**src/rtl/ul_div_pkg.sv**
```systemverilog
// Shared types and sizing helpers for the divider-sharing arbiter.
// Holds the FSM state encoding, default widths and the timeout counter width.
package ul_div_pkg;

    localparam int DEF_NUM_REQ        = 4;
    localparam int DEF_DIVIDEND_WIDTH = 22;
    localparam int DEF_DIVISOR_WIDTH  = 11;
    localparam int DEF_TIMEOUT        = 63;

    typedef enum logic [1:0] {
        ST_IDLE  = 2'd0,
        ST_ISSUE = 2'd1,
        ST_WAIT  = 2'd2,
        ST_RESP  = 2'd3
    } state_t;

    // Width of a counter that must reach max_val.
    function automatic int cnt_width(input int max_val);
        return (max_val < 2) ? 1 : $clog2(max_val + 1);
    endfunction

    // Width of an index into n entries.
    function automatic int idx_width(input int n);
        return (n < 2) ? 1 : $clog2(n);
    endfunction

endpackage

```
**src/rtl/ul_rr_arb.sv**
```systemverilog
// Round-robin grant: the search starts at the entry after i_ptr and wraps,
// so the last winner has the lowest priority.
module ul_rr_arb
    import ul_div_pkg::*;
#(
    parameter  int NUM_REQ = DEF_NUM_REQ,
    localparam int PTR_W   = idx_width(NUM_REQ)
) (
    input  logic [NUM_REQ-1:0] i_req,
    input  logic [PTR_W-1:0]   i_ptr,
    output logic [NUM_REQ-1:0] o_grant
);

    logic [PTR_W-1:0] w_idx;
    logic             w_found;

    // NOTE: every variable written here gets a default first, so no path
    // through the loop can leave one unassigned and infer a latch.
    always_comb begin
        o_grant = '0;
        w_found = 1'b0;
        w_idx   = '0;
        for (int k = 1; k <= NUM_REQ; k++) begin
            w_idx = PTR_W'((int'(i_ptr) + k) % NUM_REQ);
            if (!w_found && i_req[w_idx]) begin
                o_grant[w_idx] = 1'b1;
                w_found        = 1'b1;
            end
        end
    end

endmodule

```
**src/rtl/ul_div_arb.sv**
```systemverilog
// Shares one multi-cycle divider among NUM_REQ requesters, one request at a
// time, with divide-by-zero short-circuit and a WAIT timeout.
module ul_div_arb
    import ul_div_pkg::*;
#(
    parameter int NUM_REQ        = DEF_NUM_REQ,
    parameter int DIVIDEND_WIDTH = DEF_DIVIDEND_WIDTH,
    parameter int DIVISOR_WIDTH  = DEF_DIVISOR_WIDTH,
    parameter int TIMEOUT        = DEF_TIMEOUT
) (
    input  logic                                clk,
    input  logic                                rst,
    input  logic [NUM_REQ-1:0]                  req_valid,
    output logic [NUM_REQ-1:0]                  req_ready,
    input  logic [NUM_REQ*DIVIDEND_WIDTH-1:0]   req_dividend,
    input  logic [NUM_REQ*DIVISOR_WIDTH-1:0]    req_divisor,
    output logic [NUM_REQ-1:0]                  rsp_valid,
    output logic [DIVIDEND_WIDTH-1:0]           rsp_quotient,
    output logic [DIVISOR_WIDTH-1:0]            rsp_remainder,
    output logic                                rsp_err,
    output logic                                div_start,
    output logic [DIVIDEND_WIDTH-1:0]           div_dividend,
    output logic [DIVISOR_WIDTH-1:0]            div_divisor,
    input  logic                                div_busy,
    input  logic                                div_done,
    input  logic [DIVIDEND_WIDTH-1:0]           div_quotient,
    input  logic [DIVISOR_WIDTH-1:0]            div_remainder
);

    localparam int                PTR_W    = idx_width(NUM_REQ);
    localparam int                CNT_W    = cnt_width(TIMEOUT);
    localparam logic [CNT_W-1:0]  CNT_LAST = CNT_W'(TIMEOUT - 1);

    state_t                      r_state, w_next;
    logic [PTR_W-1:0]            r_ptr, r_id, w_gnt_idx;
    logic [NUM_REQ-1:0]          w_grant;
    logic                        w_take, w_div_zero, w_tmo;
    logic [DIVIDEND_WIDTH-1:0]   r_dividend, w_sel_dividend, r_rsp_q;
    logic [DIVISOR_WIDTH-1:0]    r_divisor, w_sel_divisor, r_rsp_r;
    logic                        r_rsp_err;
    logic [CNT_W-1:0]            r_cnt;

    ul_rr_arb #(.NUM_REQ(NUM_REQ)) u_rr_arb (
        .i_req   (req_valid),
        .i_ptr   (r_ptr),
        .o_grant (w_grant)
    );

    // Grants are gated by rst so req_ready reads 0 while reset is held.
    assign w_take     = !rst && (r_state == ST_IDLE) && (|req_valid) && !div_busy;
    assign w_div_zero = (r_divisor == '0);
    assign w_tmo      = (r_cnt == CNT_LAST);

    always_comb begin
        w_gnt_idx      = '0;
        w_sel_dividend = '0;
        w_sel_divisor  = '0;
        for (int i = 0; i < NUM_REQ; i++) begin
            if (w_grant[i]) begin
                w_gnt_idx      = PTR_W'(i);
                w_sel_dividend = req_dividend[i*DIVIDEND_WIDTH +: DIVIDEND_WIDTH];
                w_sel_divisor  = req_divisor[i*DIVISOR_WIDTH +: DIVISOR_WIDTH];
            end
        end
    end

    // NOTE: sequential state uses non-blocking assignments so every register
    // samples pre-edge values regardless of statement order.
    always_ff @(posedge clk or posedge rst) begin
        if (rst) r_state <= ST_IDLE;
        else     r_state <= w_next;
    end

    always_comb begin
        w_next = r_state;
        unique case (r_state)
            ST_IDLE:  if (w_take) w_next = ST_ISSUE;
            ST_ISSUE: w_next = w_div_zero ? ST_RESP : ST_WAIT;
            ST_WAIT:  if (div_done || w_tmo) w_next = ST_RESP;
            ST_RESP:  w_next = ST_IDLE;
            default:  w_next = ST_IDLE;
        endcase
    end

    always_ff @(posedge clk or posedge rst) begin
        if (rst) begin
            r_ptr      <= PTR_W'(NUM_REQ - 1);
            r_id       <= '0;
            r_dividend <= '0;
            r_divisor  <= '0;
            r_cnt      <= '0;
            r_rsp_q    <= '0;
            r_rsp_r    <= '0;
            r_rsp_err  <= 1'b0;
        end else begin
            unique case (r_state)
                ST_IDLE: begin
                    if (w_take) begin
                        r_ptr      <= w_gnt_idx;
                        r_id       <= w_gnt_idx;
                        r_dividend <= w_sel_dividend;
                        r_divisor  <= w_sel_divisor;
                    end
                end
                ST_ISSUE: begin
                    r_cnt <= '0;
                    if (w_div_zero) begin
                        r_rsp_q   <= '1;
                        r_rsp_r   <= '0;
                        r_rsp_err <= 1'b1;
                    end
                end
                ST_WAIT: begin
                    r_cnt <= r_cnt + CNT_W'(1);
                    // A completion in the final WAIT cycle beats the timeout.
                    if (div_done) begin
                        r_rsp_q   <= div_quotient;
                        r_rsp_r   <= div_remainder;
                        r_rsp_err <= 1'b0;
                    end else if (w_tmo) begin
                        r_rsp_q   <= '0;
                        r_rsp_r   <= '0;
                        r_rsp_err <= 1'b1;
                    end
                end
                default: ;
            endcase
        end
    end

    always_comb begin
        rsp_valid = '0;
        for (int i = 0; i < NUM_REQ; i++) begin
            rsp_valid[i] = (r_state == ST_RESP) && (r_id == PTR_W'(i));
        end
    end

    assign req_ready     = w_take ? w_grant : '0;
    assign div_start     = (r_state == ST_ISSUE) && !w_div_zero;
    assign div_dividend  = r_dividend;
    assign div_divisor   = r_divisor;
    assign rsp_quotient  = r_rsp_q;
    assign rsp_remainder = r_rsp_r;
    assign rsp_err       = r_rsp_err;

endmodule

```
**config.mk**
```make
export PLATFORM = asap7
export DESIGN_NAME = ul_div_arb
export DESIGN_NICKNAME = d
export VERILOG_FILES = /design/src/rtl/ul_div_pkg.sv /design/src/rtl/ul_rr_arb.sv /design/src/rtl/ul_div_arb.sv
export SDC_FILE = /design/constraint.sdc
export NUM_CORES = 1
export LEC_CHECK = 0
export ABC_AREA = 1
export BUFFER_PORTS_ARGS = -buffer_cell BUFx2_ASAP7_75t_R
export CORE_MARGIN = 1
export CORE_UTILIZATION = 56
export CORNER = BC
export DETAILED_ROUTE_END_ITERATION = 6
export MAX_ROUTING_LAYER = M5
export PLACE_DENSITY = 0.88
export SLEW_MARGIN = 20
export SYNTH_ARGS = -nofsm -noshare
export SYNTH_HDL_FRONTEND = slang
export SYNTH_SLANG_ARGS = --single-unit
```
**constraint.sdc**
```tcl
# times in ps, capacitances in fF
create_clock -name clk -period 590 [get_ports clk]
set_clock_uncertainty 15 [all_clocks]
set_input_delay 29.5 -clock clk [delete_from_list [all_inputs] [get_ports clk]]
set_output_delay 29.5 -clock clk [all_outputs]
set_load 10 [all_outputs]
```
**Yosys cells after proc, flatten, opt, wreduce, memory -nomap -nowiden**

Index checks and enable logic that the tools add are counted.

- Bitwise gates (word level): 3
- Reduce and logical (&&, ||, !) cells: 30
- Equality and inequality tests: 11
- Mux-type cells: 52
- $lt $le $gt $ge: 8
- Add/subtract/negate cells: 5

Operators with widths:

| operator | number |
|---|---|
| $mux 22 | 7 |
| $mux 11 | 7 |
| $pmux 22 s2 | 1 |
| $pmux 11 s2 | 1 |
| $mux 4 | 5 |
| $mux 1 | 16 |
| $logic_and 1x1->1 | 15 |
| $lt 2x3->1 const B | 4 |
| $or 4x4->4 | 3 |
| $pmux 6 s2 | 1 |
| $logic_not 11->1 | 1 |
| $bmux 1 s2 | 4 |
| $demux 1 s2 | 4 |
| $eq 2x2->1 const B | 4 |
| $ge 2x1->1 const B | 4 |
| $mux 2 | 4 |
| $pmux 2 s4 | 1 |
| $add 6x1->6 const B | 1 |
| $eq 6x6->1 const B | 1 |
| $logic_not 1->1 | 6 |
| $ne 2x2->1 const B | 3 |
| $add 2x1->2 const B | 2 |
| $add 2x2->2 const B | 2 |
| $eq 2x1->1 const B | 2 |
| other kinds (8) | 10 |

- Bits of input ports: 173
- Output and inout port bits: 76
- Logic and storage cells: 118
- Flip-flop bits (word level): 79

**Logic depth before layout (Yosys ltp)**

Gate-level depths: netlist of run 1.

- Depth in word-level cells: 17
- Mapped depth: 14
- Gate-level depth less buffers: 12

**Modules after synthesis**

From an unflattened synthesis of run 1, not the netlist that was laid out.

- Cells, all modules: 726
- Area, all modules: 91.154 um2

Modules (own cells, without submodules):

| module | area an instance (um2) | instances | cells each | seq. area each (um2) |
|---|---|---|---|---|
| ul_div_arb | 83.427 | 1 | 658 | 29.947 |
| ul_rr_arb | 7.727 | 1 | 68 | 0.000 |

**Worst setup path after synthesis of run 1**

No wires, ideal clock.

- Path type: flip-flop to output port
- Start: register r_ptr[0]
- End: output port req_ready[0]
- Buffers on the path: 3
- Path slack: 311.7 ps
- Stages on the path, launching flop included: 13
- Data arrival time: 233.8 ps
- Data required time: 545.5 ps
- Path through: DFFASRHQNx1 > BUFx6f > BUFx12f > OAI21x1 > NAND2x2 > NAND2x2 > NOR2x2 > NAND2x2 > INVx2 > NAND2x2 > NAND3x2 > BUFx6f > AND2x2

- Longest elaborated chain between the ends: 14
- Elaborated cells on any way between the ends: 49

Ends and longest elaborated chain:

| item | RTL line | RTL |
|---|---|---|
| start, declared | ul_div_arb.sv:35 | `logic [PTR_W-1:0] r_ptr, r_id, w_gnt_idx;` |
| start signal, assigned | ul_div_arb.sv:87 | `r_ptr <= PTR_W'(NUM_REQ - 1);` |
| start signal, assigned | ul_div_arb.sv:99 | `r_ptr <= w_gnt_idx;` |
| branches (longest 12 deep; another with $lt 2x3->1) | - |  |
| $mux 4 (*) | ul_rr_arb.sv:25 | `if (!w_found && i_req[w_idx]) begin` |
| $mux 4 (*) | ul_div_arb.sv:138 | `assign req_ready = w_take ? w_grant : '0;` |
| end, declared | ul_div_arb.sv:14 | `output logic [NUM_REQ-1:0] req_ready,` |

Mark *: on every way between the ends. The select of a mux whose other input is x is not followed.

**Worst setup path after layout of run 1**

- Start: register r_ptr[0]
- End: output port req_ready[1]

Same word-level chain as after synthesis.

==> results of run 1 <==
-- power breakdown --
| part | internal [mW] | leakage [nW] | switching (mW) | total (mW) |
|---|---|---|---|---|
| clock network | 0.0507 | 1.23 | 0.0789 | 0.130 |
| registers | 0.346 | 9.30 | 0.0732 | 0.419 |
| logic | 0.562 | 54.1 | 1.04 | 1.60 |
| total | 0.958 | 64.7 | 1.19 | 2.15 |
-- worst register-to-register path, delay by kind of cell, from the launching register on --
family | cells | stage delay, ps
AO/OA/AOI/OAI | 3 | 58
AND/OR/NAND/NOR | 7 | 166
buffers and inverters | 4 | 96
flip-flops | 1 | 87
-- cell type report --
class	instances	area (um^2)
multi-input combinational	438	47.1
timing repair buffer	480	35.6
sequential	79	29.9
fill	656	28.8
inverter	129	5.73
tie	79	3.46
tap	92	2.68
clock buffer	10	1.09
clock inverter	6	0.525
-- per-layer routing --
metal | global-route usage (%) | up-vias
M1 | - | 3175
M2 | 30.4 | 4378
M3 | 31.0 | 774
M4 | 4.28 | 194
M5 | 7.20 | 0
M6 | - | 0
M7 | - | -
-- flip-flops by register name, indices dropped and copies added, names as in the netlist --
signal,flops
r_cnt,6
rsp_remainder,11
r_state,2
rsp_quotient,22
r_id,2
div_dividend,22
div_divisor,11
r_ptr,2
rsp_err,1
-- cell usage in the layout, fill, tap and decap left out, types with 22 or more instances in the layout --
master         n
BUFx2        473
INVx1        123
NOR2x1        82
NAND2x1       53
DFFASRHQNx1   79
OAI21x1       85
AND3x1        22
TIEHIx1       79
AOI21x1      102
AO21x1        24
-- final timing paths --
path,start,endpoint,slack (ps),cells after the start
setup / recovery,r_ptr[0],req_ready[1],156,9
hold / removal,req_divisor[42],div_divisor[9],-0.02,6
setup reg to reg,r_ptr[0],div_dividend[11],157,14
hold reg to reg,rsp_quotient[10],rsp_quotient[10],23,1
max in group asynchronous,rst,r_ptr[1],482,5
min in group asynchronous,rst,div_divisor[8],5,4
-- per-stage QoR --
stage                     hold WS, ps  util (%)  instance area [um^2]  total power, mW
after floorplan                  17.6         -                  91.3             1.68
after global placement           23.0      69.4                   107             1.81
after detailed placement         23.4      69.4                   107             1.83
after CTS                      -0.444      80.7                   125             2.12
after global routing            0.214      81.4                   126             2.21
final                         -0.0184      81.4                   126             2.15
-- cell families (layout without fill, tap and decap cells) --
group,count (synthesis),count (layout)
xor gates and xnor gates,3,3
AOI/OAI and AO/OA,234,234
and+or+nand+nor,201,201
other,1,79
buffers and inverters,174,625
DFF,79,79
==> metrics.md, run 1 <==
| Metric | Value |
|---|---|
| Top layer in use | M5 |
| Setup CP Type | reg2out |
| Syn Area/Cell | ~0.13 um^2 |
| Critical path required time | between 500 and 600 ps |
| Fin cells | roughly 1,300 |
| Top cells by area, synth | DFFASRHQNx1 34%, AOI21x1 14%, OAI21x1 11%, NOR2x1 8.2%, INVx1 6.2% |
| #FFs+latches synth | slightly below 80 |
| CTS tree | built |
| Vias in the first global route | approximately 8,200 |
| CTS Buf Count | 9 |
| M4 wire length | around 320 um |
| GRT Total Usage | 19.4% |
| Post-placement cell count | between 1,000 and 1,500 |
| Synth warn | 1 |
| N_diodes | 0 |
| Global route overflow | 0 |
| Global-route wire length before repair | 4.03 mm |
| CTS sink count | 79 |
| Setup TNS | 0 ps |
| Die X | between 10 and 15 um |
| Area share of the largest cell type after synthesis | between 30 and 40% |
| Worst rel slew slack | between 30% and 40% |
| Drt wl/cell | slightly below 2 um |
| Top-count cell post-synth | INVx1 |
| Adder-Cell Fraction of Synth Area | 0% |
| Status | finished with violations |
| Clock Path Buffers | 2 |
| M2 wire length | between 700 and 800 um |
| Number of buffers added on ports | 248 |
| Worst path most repeated cell | NAND2x2 |
| Row Count | 46 |
| Root buf cell | BUFx4 |
| Unrepaired setup endpoints after global routing | no |
| Post CTS Setup Buffer Count | 0 |
| Worst Tran Pin Value | around 190 ps |
| CP peak stage delay | between 80 and 90 ps |
| PwrDens | around 17,000 nW/um^2 |
| # DRC | 0 |
| Mapped Cells | ~690 |
| Initial DRC count | 116 |
| Largest net degree at the start of global routing | 80 |
| Endpoints failing hold | 1 |
| Post-synth top flop | DFFASRHQNx1 |
| Failing checks | hold timing |
| Fraction of layout cells with a size suffix above 1 | a little over two fifths |
| Worst Path Buf+Inv | 2 |
| Final setup viols | 0 |
| IR Drop Worst-Case VDD | 4.96 mV |
| Slew Limit Fails | 0 |
| Leakage | between 60 and 70 nW |
| Placer Congestion | 0.643 |
| I/O pin count | 249 |
| Netlist cell types | 33 |
| Hold WC Path Type | in2reg |
| Worst setup SP type | register |
| Placeable Area | roughly 150 um^2 |
| Compound-Gate Fraction of Synth Area | between 30 and 40% |
| Max Fclk | between 2000 and 2500 MHz |
| PostCTS Resize Cnt | 0 |
| M3 Wirelength | about 1.3 mm |
| Leading area contributor after synthesis | DFFASRHQNx1 |
| H-tree Lvls | 3 |
| Max-cap viol count | 0 |
| Hpwl dp | between 1.5 and 2 mm |
| CTS clk-pin slew, worst paths | approximately 20 ps |
| # nets final | around 1,400 |
| Post-Syn Area | just under 90 um^2 |
| Crit-path max FO | 34 |
| Largest family of logic cells by synthesized area | compound AO/OA/AOI/OAI gates |
| Top cells by count, synth | 124 x INVx1, 102 x AOI21x1, 85 x OAI21x1 |
| Post-synthesis simple-gate area fraction | roughly 22% |
| Endpoint type of the worst setup path | output port |
| Critical path's slowest cell | DFFASRHQNx1 |
| DRT Wirelength | roughly 2.6 mm |
| Sequential area share after synthesis | between 30% and 40% |
| Post-placement setup slack | a little over 200 ps |
| TritonRoute pass-1 iters | 4 |
| Die H | between 10 and 15 um |
| Routed Antenna Nets | 0 |
| CP arrival | 389 ps |
| Hold slack final | -0.0184 ps |
| Worst path cell trace | XOR2x2, OAI21x1, NAND2x2, NOR2x2, NAND2x2, INVx2, NAND2x2, AOI21x1, BUFx2 |
| Number of vias per cell | about 6.5 |
| Die area | 211 um^2 |
| Final worst slack | between 150 and 200 ps |
| Via Count | ~8,500 |
| Tmin final | roughly 430 ps |
| Asr flop ratio synth | 100% |
| Final Cycle Share | 73.6% |
| Area growth syn-to-layout | 43.6% |
| Initial Utilization | roughly 57% |
| Skew-Pair Late Insertion Delay | around 49 ps |
| XOR/XNOR Fraction of Synth Area | 0.548% |
| Hold_buf cts | roughly 220 |
| Crit-path leading delay family | simple AND/OR/NAND/NOR gates |
(Power assumes the default switching activity.)
==> inputs of run 2 (changes only) <==
--- a/config.mk
+++ b/config.mk
@@ -8,11 +8,11 @@
 export ABC_AREA = 1
 export BUFFER_PORTS_ARGS = -buffer_cell BUFx2_ASAP7_75t_R
 export CORE_MARGIN = 1
-export CORE_UTILIZATION = 56
+export CORE_UTILIZATION = 47
 export CORNER = BC
 export DETAILED_ROUTE_END_ITERATION = 6
 export MAX_ROUTING_LAYER = M5
-export PLACE_DENSITY = 0.88
+export PLACE_DENSITY = 0.79
 export SLEW_MARGIN = 20
 export SYNTH_ARGS = -nofsm -noshare
 export SYNTH_HDL_FRONTEND = slang
==> constraint.sdc (replaced) <==
# times in ps, capacitances in fF
create_clock -name clk -period 390 [get_ports clk]
set_clock_uncertainty 15 [all_clocks]
set_input_delay 19.5 -clock clk [delete_from_list [all_inputs] [get_ports clk]]
set_output_delay 19.5 -clock clk [all_outputs]
set_load 10 [all_outputs]
==> metrics.md, run 2 (synthesis gave the netlist of run 1 again) <==
| Metric | Value |
|---|---|
| Post CTS Setup Buffer Count | 0 |
| Skew-Pair Late Insertion Delay | 49 ps |
| I/O pin count | about 250 |
| Routed Antenna Nets | 0 |
| Fin cells | about 1,400 |
| Hold WC Path Type | in2reg |
| Commonest non-fill, non-tap cell in the layout | BUFx2 |
| TritonRoute pass-1 iters | 4 |
| Global-route wire length before repair | between 3 and 4 mm |
| Drt wl/cell | 1.88 um |
| Initial DRC count | 146 |
| Slew Limit Fails | 0 |
| Status | finished, final reports clean |
| Most frequent cells in the layout | 580 x BUFx2, 123 x INVx1, 102 x AOI21x1 |
| Crit-path max FO | 17 |
| CTS tree | built |
| # nets final | ~1,500 |
| Max-cap viol count | 0 |
| Vias in the first global route | roughly 8,000 |
| Die H | between 15 and 20 um |
| RR Endpoint | div_dividend[7] |
| M2 wire length | about 830 um |
| Setup CP Type | reg2reg |
| Number of vias per cell | 6.17 |
| M3 Wirelength | around 1.4 mm |
| Endpoint type of the worst setup path | register |
| Post-placement cell count | around 1,100 |
| Final Cycle Share | between 90% and 100% |
| Max Fclk | around 2600 MHz |
| Area growth syn-to-layout | 53.6% |
| Endpoints failing hold | 0 |
| Number of buffers added on ports | about 250 |
| Setup crit end | div_dividend[7] |
| Hold slack final | between 1 and 1.5 ps |
| Critical path required time | between 400 and 500 ps |
| Clock Path Buffers | 2 |
| CP arrival | about 400 ps |
| DRT Wirelength | 2.70 mm |
| CTS sink count | 79 |
| Fraction of layout cells with a size suffix above 1 | 48.8% |
| M4 wire length | roughly 320 um |
| Initial Utilization | a little under half |
| Via Count | between 8,000 and 9,000 |
| Final setup viols | 0 |
| PwrDens | 25,500 nW/um^2 |
| IR Drop Worst-Case VDD | ~9 mV |
| Tmin final | about 380 ps |
| Die X | around 16 um |
| GRT Total Usage | between 15 and 20% |
| FF-to-FF Start | r_ptr[0] |
| Worst rel slew slack | 59.4% |
| Placeable Area | ~180 um^2 |
| # DRC | 0 |
| CTS Buf Count | 9 |
| Timing startpoint of the critical path | r_ptr[0] |
| Die area | between 200 and 250 um^2 |
| Hpwl dp | about 1.7 mm |
| Worst setup SP type | register |
| Largest net degree at the start of global routing | 46 |
| Row Count | 50 |
| Reg-to-reg slack, setup | about 11 ps |
| R2R depth | 16 |
| Placer Congestion | 0.602 |
| Root buf cell | BUFx4 |
| Leakage | 71.4 nW |
| Global route overflow | 0 |
| H-tree Lvls | 3 |
| CTS clk-pin slew, worst paths | 22 ps |
| PostCTS Resize Cnt | 0 |
| Worst Tran Pin Value | around 130 ps |
| N_diodes | 0 |
[run 2: repair_timing]
action	CTS	global route
endpoints found under the hold margin	100	35
hold buffers	222	110
setup endpoints to repair	0	0
[run 2: layout make-up]
| class | count | area, um^2 |
|---|---|---|
| Inverter | 129 | 5.73 |
| Clock inverter | 5 | 0.408 |
| Multi-Input combinational cell | 438 | 47.1 |
| Clock buffer | 10 | 1.09 |
| Fill cell | 860 | 48.8 |
| Tie cell | 79 | 3.46 |
| Tap cell | 100 | 2.92 |
| Sequential cell | 79 | 29.9 |
| Timing Repair Buffer | 598 | 44.2 |
[run 2: critical path, stage by stage (launching register included)]
cell         delay [ps]
DFFASRHQNx1          80
NAND2x1              26
OAI21x1              22
NAND2x2              14
NAND2x2              11
NOR2x2               18
NAND3x1              14
NAND2x2              38
BUFx6f               28
OAI21x1              10
NAND2x1              11
BUFx2                15
NOR2x1                6
BUFx2                15
AOI21x1               8
BUFx2                14
BUFx2                12
[run 2: metal layers]
| metal | up-vias | GRT usage [%] | share of wire [%] |
|---|---|---|---|
| M1 | 3410 | - | - |
| M2 | 4615 | 26.8 | 31 |
| M3 | 686 | 25.5 | 51 |
| M4 | 168 | 3.74 | 12 |
| M5 | 0 | 4.92 | 5.9 |
| M6 | 0 | - | 0 |
| M7 | - | - | 0 |
[run 2: worst min path at each step]
stage	start	endpoint	slack [ps]	cells past startpoint
2_1_floorplan	div_quotient[0]	rsp_quotient[0]	8	2
3_3_place_gp	div_quotient[0]	rsp_quotient[0]	20	3
3_5_place_dp	div_quotient[9]	rsp_quotient[9]	21	3
4_1_cts	div_quotient[10]	rsp_quotient[10]	-14	4
5_1_grt	req_divisor[14]	div_divisor[3]	-0.03	7
6_report	req_divisor[14]	div_divisor[3]	1	7
[run 2: stage by stage]
| stage | worst slack (ps) | total power [mW] | setup TNS [ps] | instance area, um^2 | util, % |
|---|---|---|---|---|---|
| 5_1_grt | -0.591 | 3.55 | -0.591 | 135 | 73.4 |
| 2_1_floorplan | 122 | 2.55 | 0 | 91.3 | - |
| 6_report | 10.5 | 3.44 | 0 | 135 | 73.4 |
| 3_3_place_gp | 57.3 | 2.78 | 0 | 109 | 59.4 |
| 4_1_cts | 12.3 | 3.13 | 0 | 127 | 69.1 |
| 3_5_place_dp | 53.3 | 2.80 | 0 | 109 | 59.4 |
[run 2: report_power, final]
group / internal [mW] / switching (mW) / total (mW)
combinational: 0.993 / 1.62 / 2.62
sequential: 0.523 / 0.107 / 0.631
clock: 0.0745 / 0.116 / 0.191
==> inputs of run 3 (changes only) <==
--- a/config.mk
+++ b/config.mk
@@ -5,10 +5,10 @@
 export SDC_FILE = /design/constraint.sdc
 export NUM_CORES = 1
 export LEC_CHECK = 0
-export ABC_AREA = 1
+export ABC_AREA = 0
 export BUFFER_PORTS_ARGS = -buffer_cell BUFx2_ASAP7_75t_R
 export CORE_MARGIN = 1
-export CORE_UTILIZATION = 47
+export CORE_UTILIZATION = 45
 export CORNER = BC
 export DETAILED_ROUTE_END_ITERATION = 6
 export MAX_ROUTING_LAYER = M5
==> metrics.md, run 3 <==
| Metric | Value |
|---|---|
| Status | finished, final reports clean |
| Max Fclk | around 2800 MHz |
| Global-route wire length before repair | 3.31 mm |
| Worst Tran Pin Value | around 190 ps |
| Worst setup SP type | register |
| Top-count cell post-synth | INVx1 |
| Die H | between 10 and 15 um |
| Top cells by area, synth | DFFASRHQNx1 42%, INVx1 12%, AOI22x1 9.7%, OA222x2 8.0%, AOI21x1 6.3% |
| CTS Buf Count | 9 |
| PostCTS Resize Cnt | 0 |
| Setup TNS | 0 ps |
| Post-Syn Area | between 70 and 80 um^2 |
| Area share of the largest cell type after synthesis | between 40% and 50% |
| Max-cap viol count | 0 |
| Sequential area share after synthesis | between 40% and 50% |
| Largest net degree at the start of global routing | 54 |
| Worst rel slew slack | about two fifths |
| # nets final | 1,315 |
| Commonest non-fill, non-tap cell in the layout | BUFx2 |
| Die area | roughly 210 um^2 |
| Netlist cell types | 34 |
| Final worst slack | just under 40 ps |
| # DRC | 0 |
| Endpoints failing hold | 0 |
| Tmin final | approximately 350 ps |
| GRT Total Usage | ~16% |
| H-tree Lvls | 3 |
| Initial Utilization | between 40% and 50% |
| Post-synth top flop | DFFASRHQNx1 |
| Hold WC Path Type | in2reg |
| Initial DRC count | between 200 and 250 |
| CTS sink count | between 70 and 80 |
| Asr flop ratio synth | between 90% and 100% |
| Top cells by count, synth | 200 x INVx1, 79 x DFFASRHQNx1, 48 x AOI22x1 |
| Placeable Area | ~160 um^2 |
| N_diodes | 0 |
| Syn Area/Cell | about 0.13 um^2 |
| CTS clk-pin slew, worst paths | between 15 and 20 ps |
| Slew Limit Fails | 0 |
| Endpoint type of the worst setup path | register |
| Hold path cells | 6 |
| Synth warn | 1 |
| CTS tree | built |
| Placer Congestion | between 0.6 and 0.7 |
| Area growth syn-to-layout | 60.5% |
| DRT Wirelength | 2.49 mm |
| Mapped Cells | roughly 560 |
| Hpwl dp | between 1 and 1.5 mm |
| Die X | between 10 and 15 um |
| Global route overflow | 0 |
| Critical path required time | approximately 410 ps |
| IR Drop Worst-Case VDD | about 5.3 mV |
| Drt wl/cell | between 2 and 2.5 um |
| Post-placement setup slack | 67.0 ps |
| Root buf cell | BUFx4 |
| PwrDens | between 20,000 and 25,000 nW/um^2 |
| Fraction of layout cells with a size suffix above 1 | between 50% and 60% |
| Most frequent cells in the layout | 528 x BUFx2, 199 x INVx1, 79 x DFFASRHQNx1, 79 x TIEHIx1, 48 x AOI22x1 |
| #FFs+latches synth | slightly below 80 |
| Final setup viols | 0 |
| Number of buffers added on ports | roughly 250 |
| CP arrival | ~370 ps |
| I/O pin count | roughly 250 |
| Clock Path Buffers | 2 |
| Via Count | 8,020 |
| Unrepaired setup endpoints after global routing | no |
| Routed Antenna Nets | 0 |
| Post CTS Setup Buffer Count | 0 |
| R2R depth | 5 |
| Vias in the first global route | approximately 7,000 |
| Row Count | 46 |
| Setup CP Type | reg2reg |
| Number of vias per cell | about 6.5 |
| Skew-Pair Late Insertion Delay | 48 ps |
| Leading area contributor after synthesis | DFFASRHQNx1 |
| Leakage | 56.3 nW |
| TritonRoute pass-1 iters | 4 |
| Crit-path max FO | between 40 and 50 |
| Final Cycle Share | between 80% and 90% |
[run 3: changes by cell type after synthesis, moves of 8 or more]
cell,before,now
AOI21x1,102,39
NAND2x1,53,13
AO32x1,2,12
BUFx6f,17,4
NOR2x1,82,6
AOI22x1,16,48
AND3x1,22,8
NAND3x1,10,1
OA222x2,0,33
OAI21x1,85,3
NAND2x2,9,1
INVx1,124,200
[run 3: final timing paths]
path                                  from  slack, ps          endpoint
min in group asynchronous              rst          6    div_divisor[4]
min reg2reg                rsp_quotient[5]         24   rsp_quotient[5]
max reg2reg                     r_state[1]         39  rsp_remainder[0]
min                        div_quotient[0]          2   rsp_quotient[0]
max in group asynchronous              rst        244          r_ptr[1]
max                             r_state[1]         39  rsp_remainder[0]
[run 3: report_power, final]
part	total, mW	internal (mW)	switching (mW)
sequential	0.675	0.526	0.149
clock	0.232	0.117	0.114
combinational	1.48	0.571	0.913
[run 3: layout make-up]
cell class / instances / area [um^2]
Fill cell: 597 / 41.0
Multi-Input combinational cell: 237 / 29.1
Tap cell: 92 / 2.68
Timing Repair Buffer: 535 / 39.3
Clock inverter: 3 / 0.262
Tie cell: 79 / 3.46
Inverter: 201 / 8.82
Clock buffer: 13 / 1.74
Sequential cell: 79 / 29.9
[run 3: logic make-up after synthesis]
family                 count (synthesis)  synth area share [%]
AO/OA/AOI/OAI                        184                  33.4
XOR/XNOR                               1                 0.223
buffers and inverters                241                  17.8
flip-flops                            79                  41.7
other                                  1                0.0609
AND/OR/NAND/NOR                       52                  6.84
[run 3: metal layers]
metal | global-route usage (%) | vias up | wire, um
M1 | - | 2931 | -
M2 | 25.1 | 4137 | 749
M3 | 24.6 | 827 | 1260
M4 | 5.21 | 125 | 365
M5 | 3.67 | 0 | 118
M6 | - | 0 | 0
M7 | - | - | 0
[run 3: worst max-delay path, stage by stage (launching register included)]
cell	delay, ps
DFFASRHQNx1	71
INVx1	44
NAND2x1	53
OA22x2	85
AO32x1	38
BUFx2	15
[run 3: per-stage QoR]
| step | cell area, um^2 | hold slack [ps] | cells | total power, mW | util [%] |
|---|---|---|---|---|---|
| 6_report | 115 | 2.35 | 1239 | 2.39 | 73.8 |
| 5_1_grt | 115 | 0.945 | 1239 | 2.45 | 73.8 |
| 4_1_cts | 109 | -20.6 | 1152 | 2.29 | 69.7 |
| 3_5_place_dp | 92.9 | 21.8 | 943 | 1.92 | 59.4 |
| 3_3_place_gp | 92.6 | 21.6 | 942 | 1.90 | 59.3 |
| 2_1_floorplan | 75.2 | 8.89 | 636 | 1.69 | - |
[run 3: what timing repair did]
| item | in CTS | in global routing |
|---|---|---|
| setup endpoints to repair | 0 | 0 |
| hold buffers | 193 | 87 |
| hold endpoints to repair | 93 | 44 |
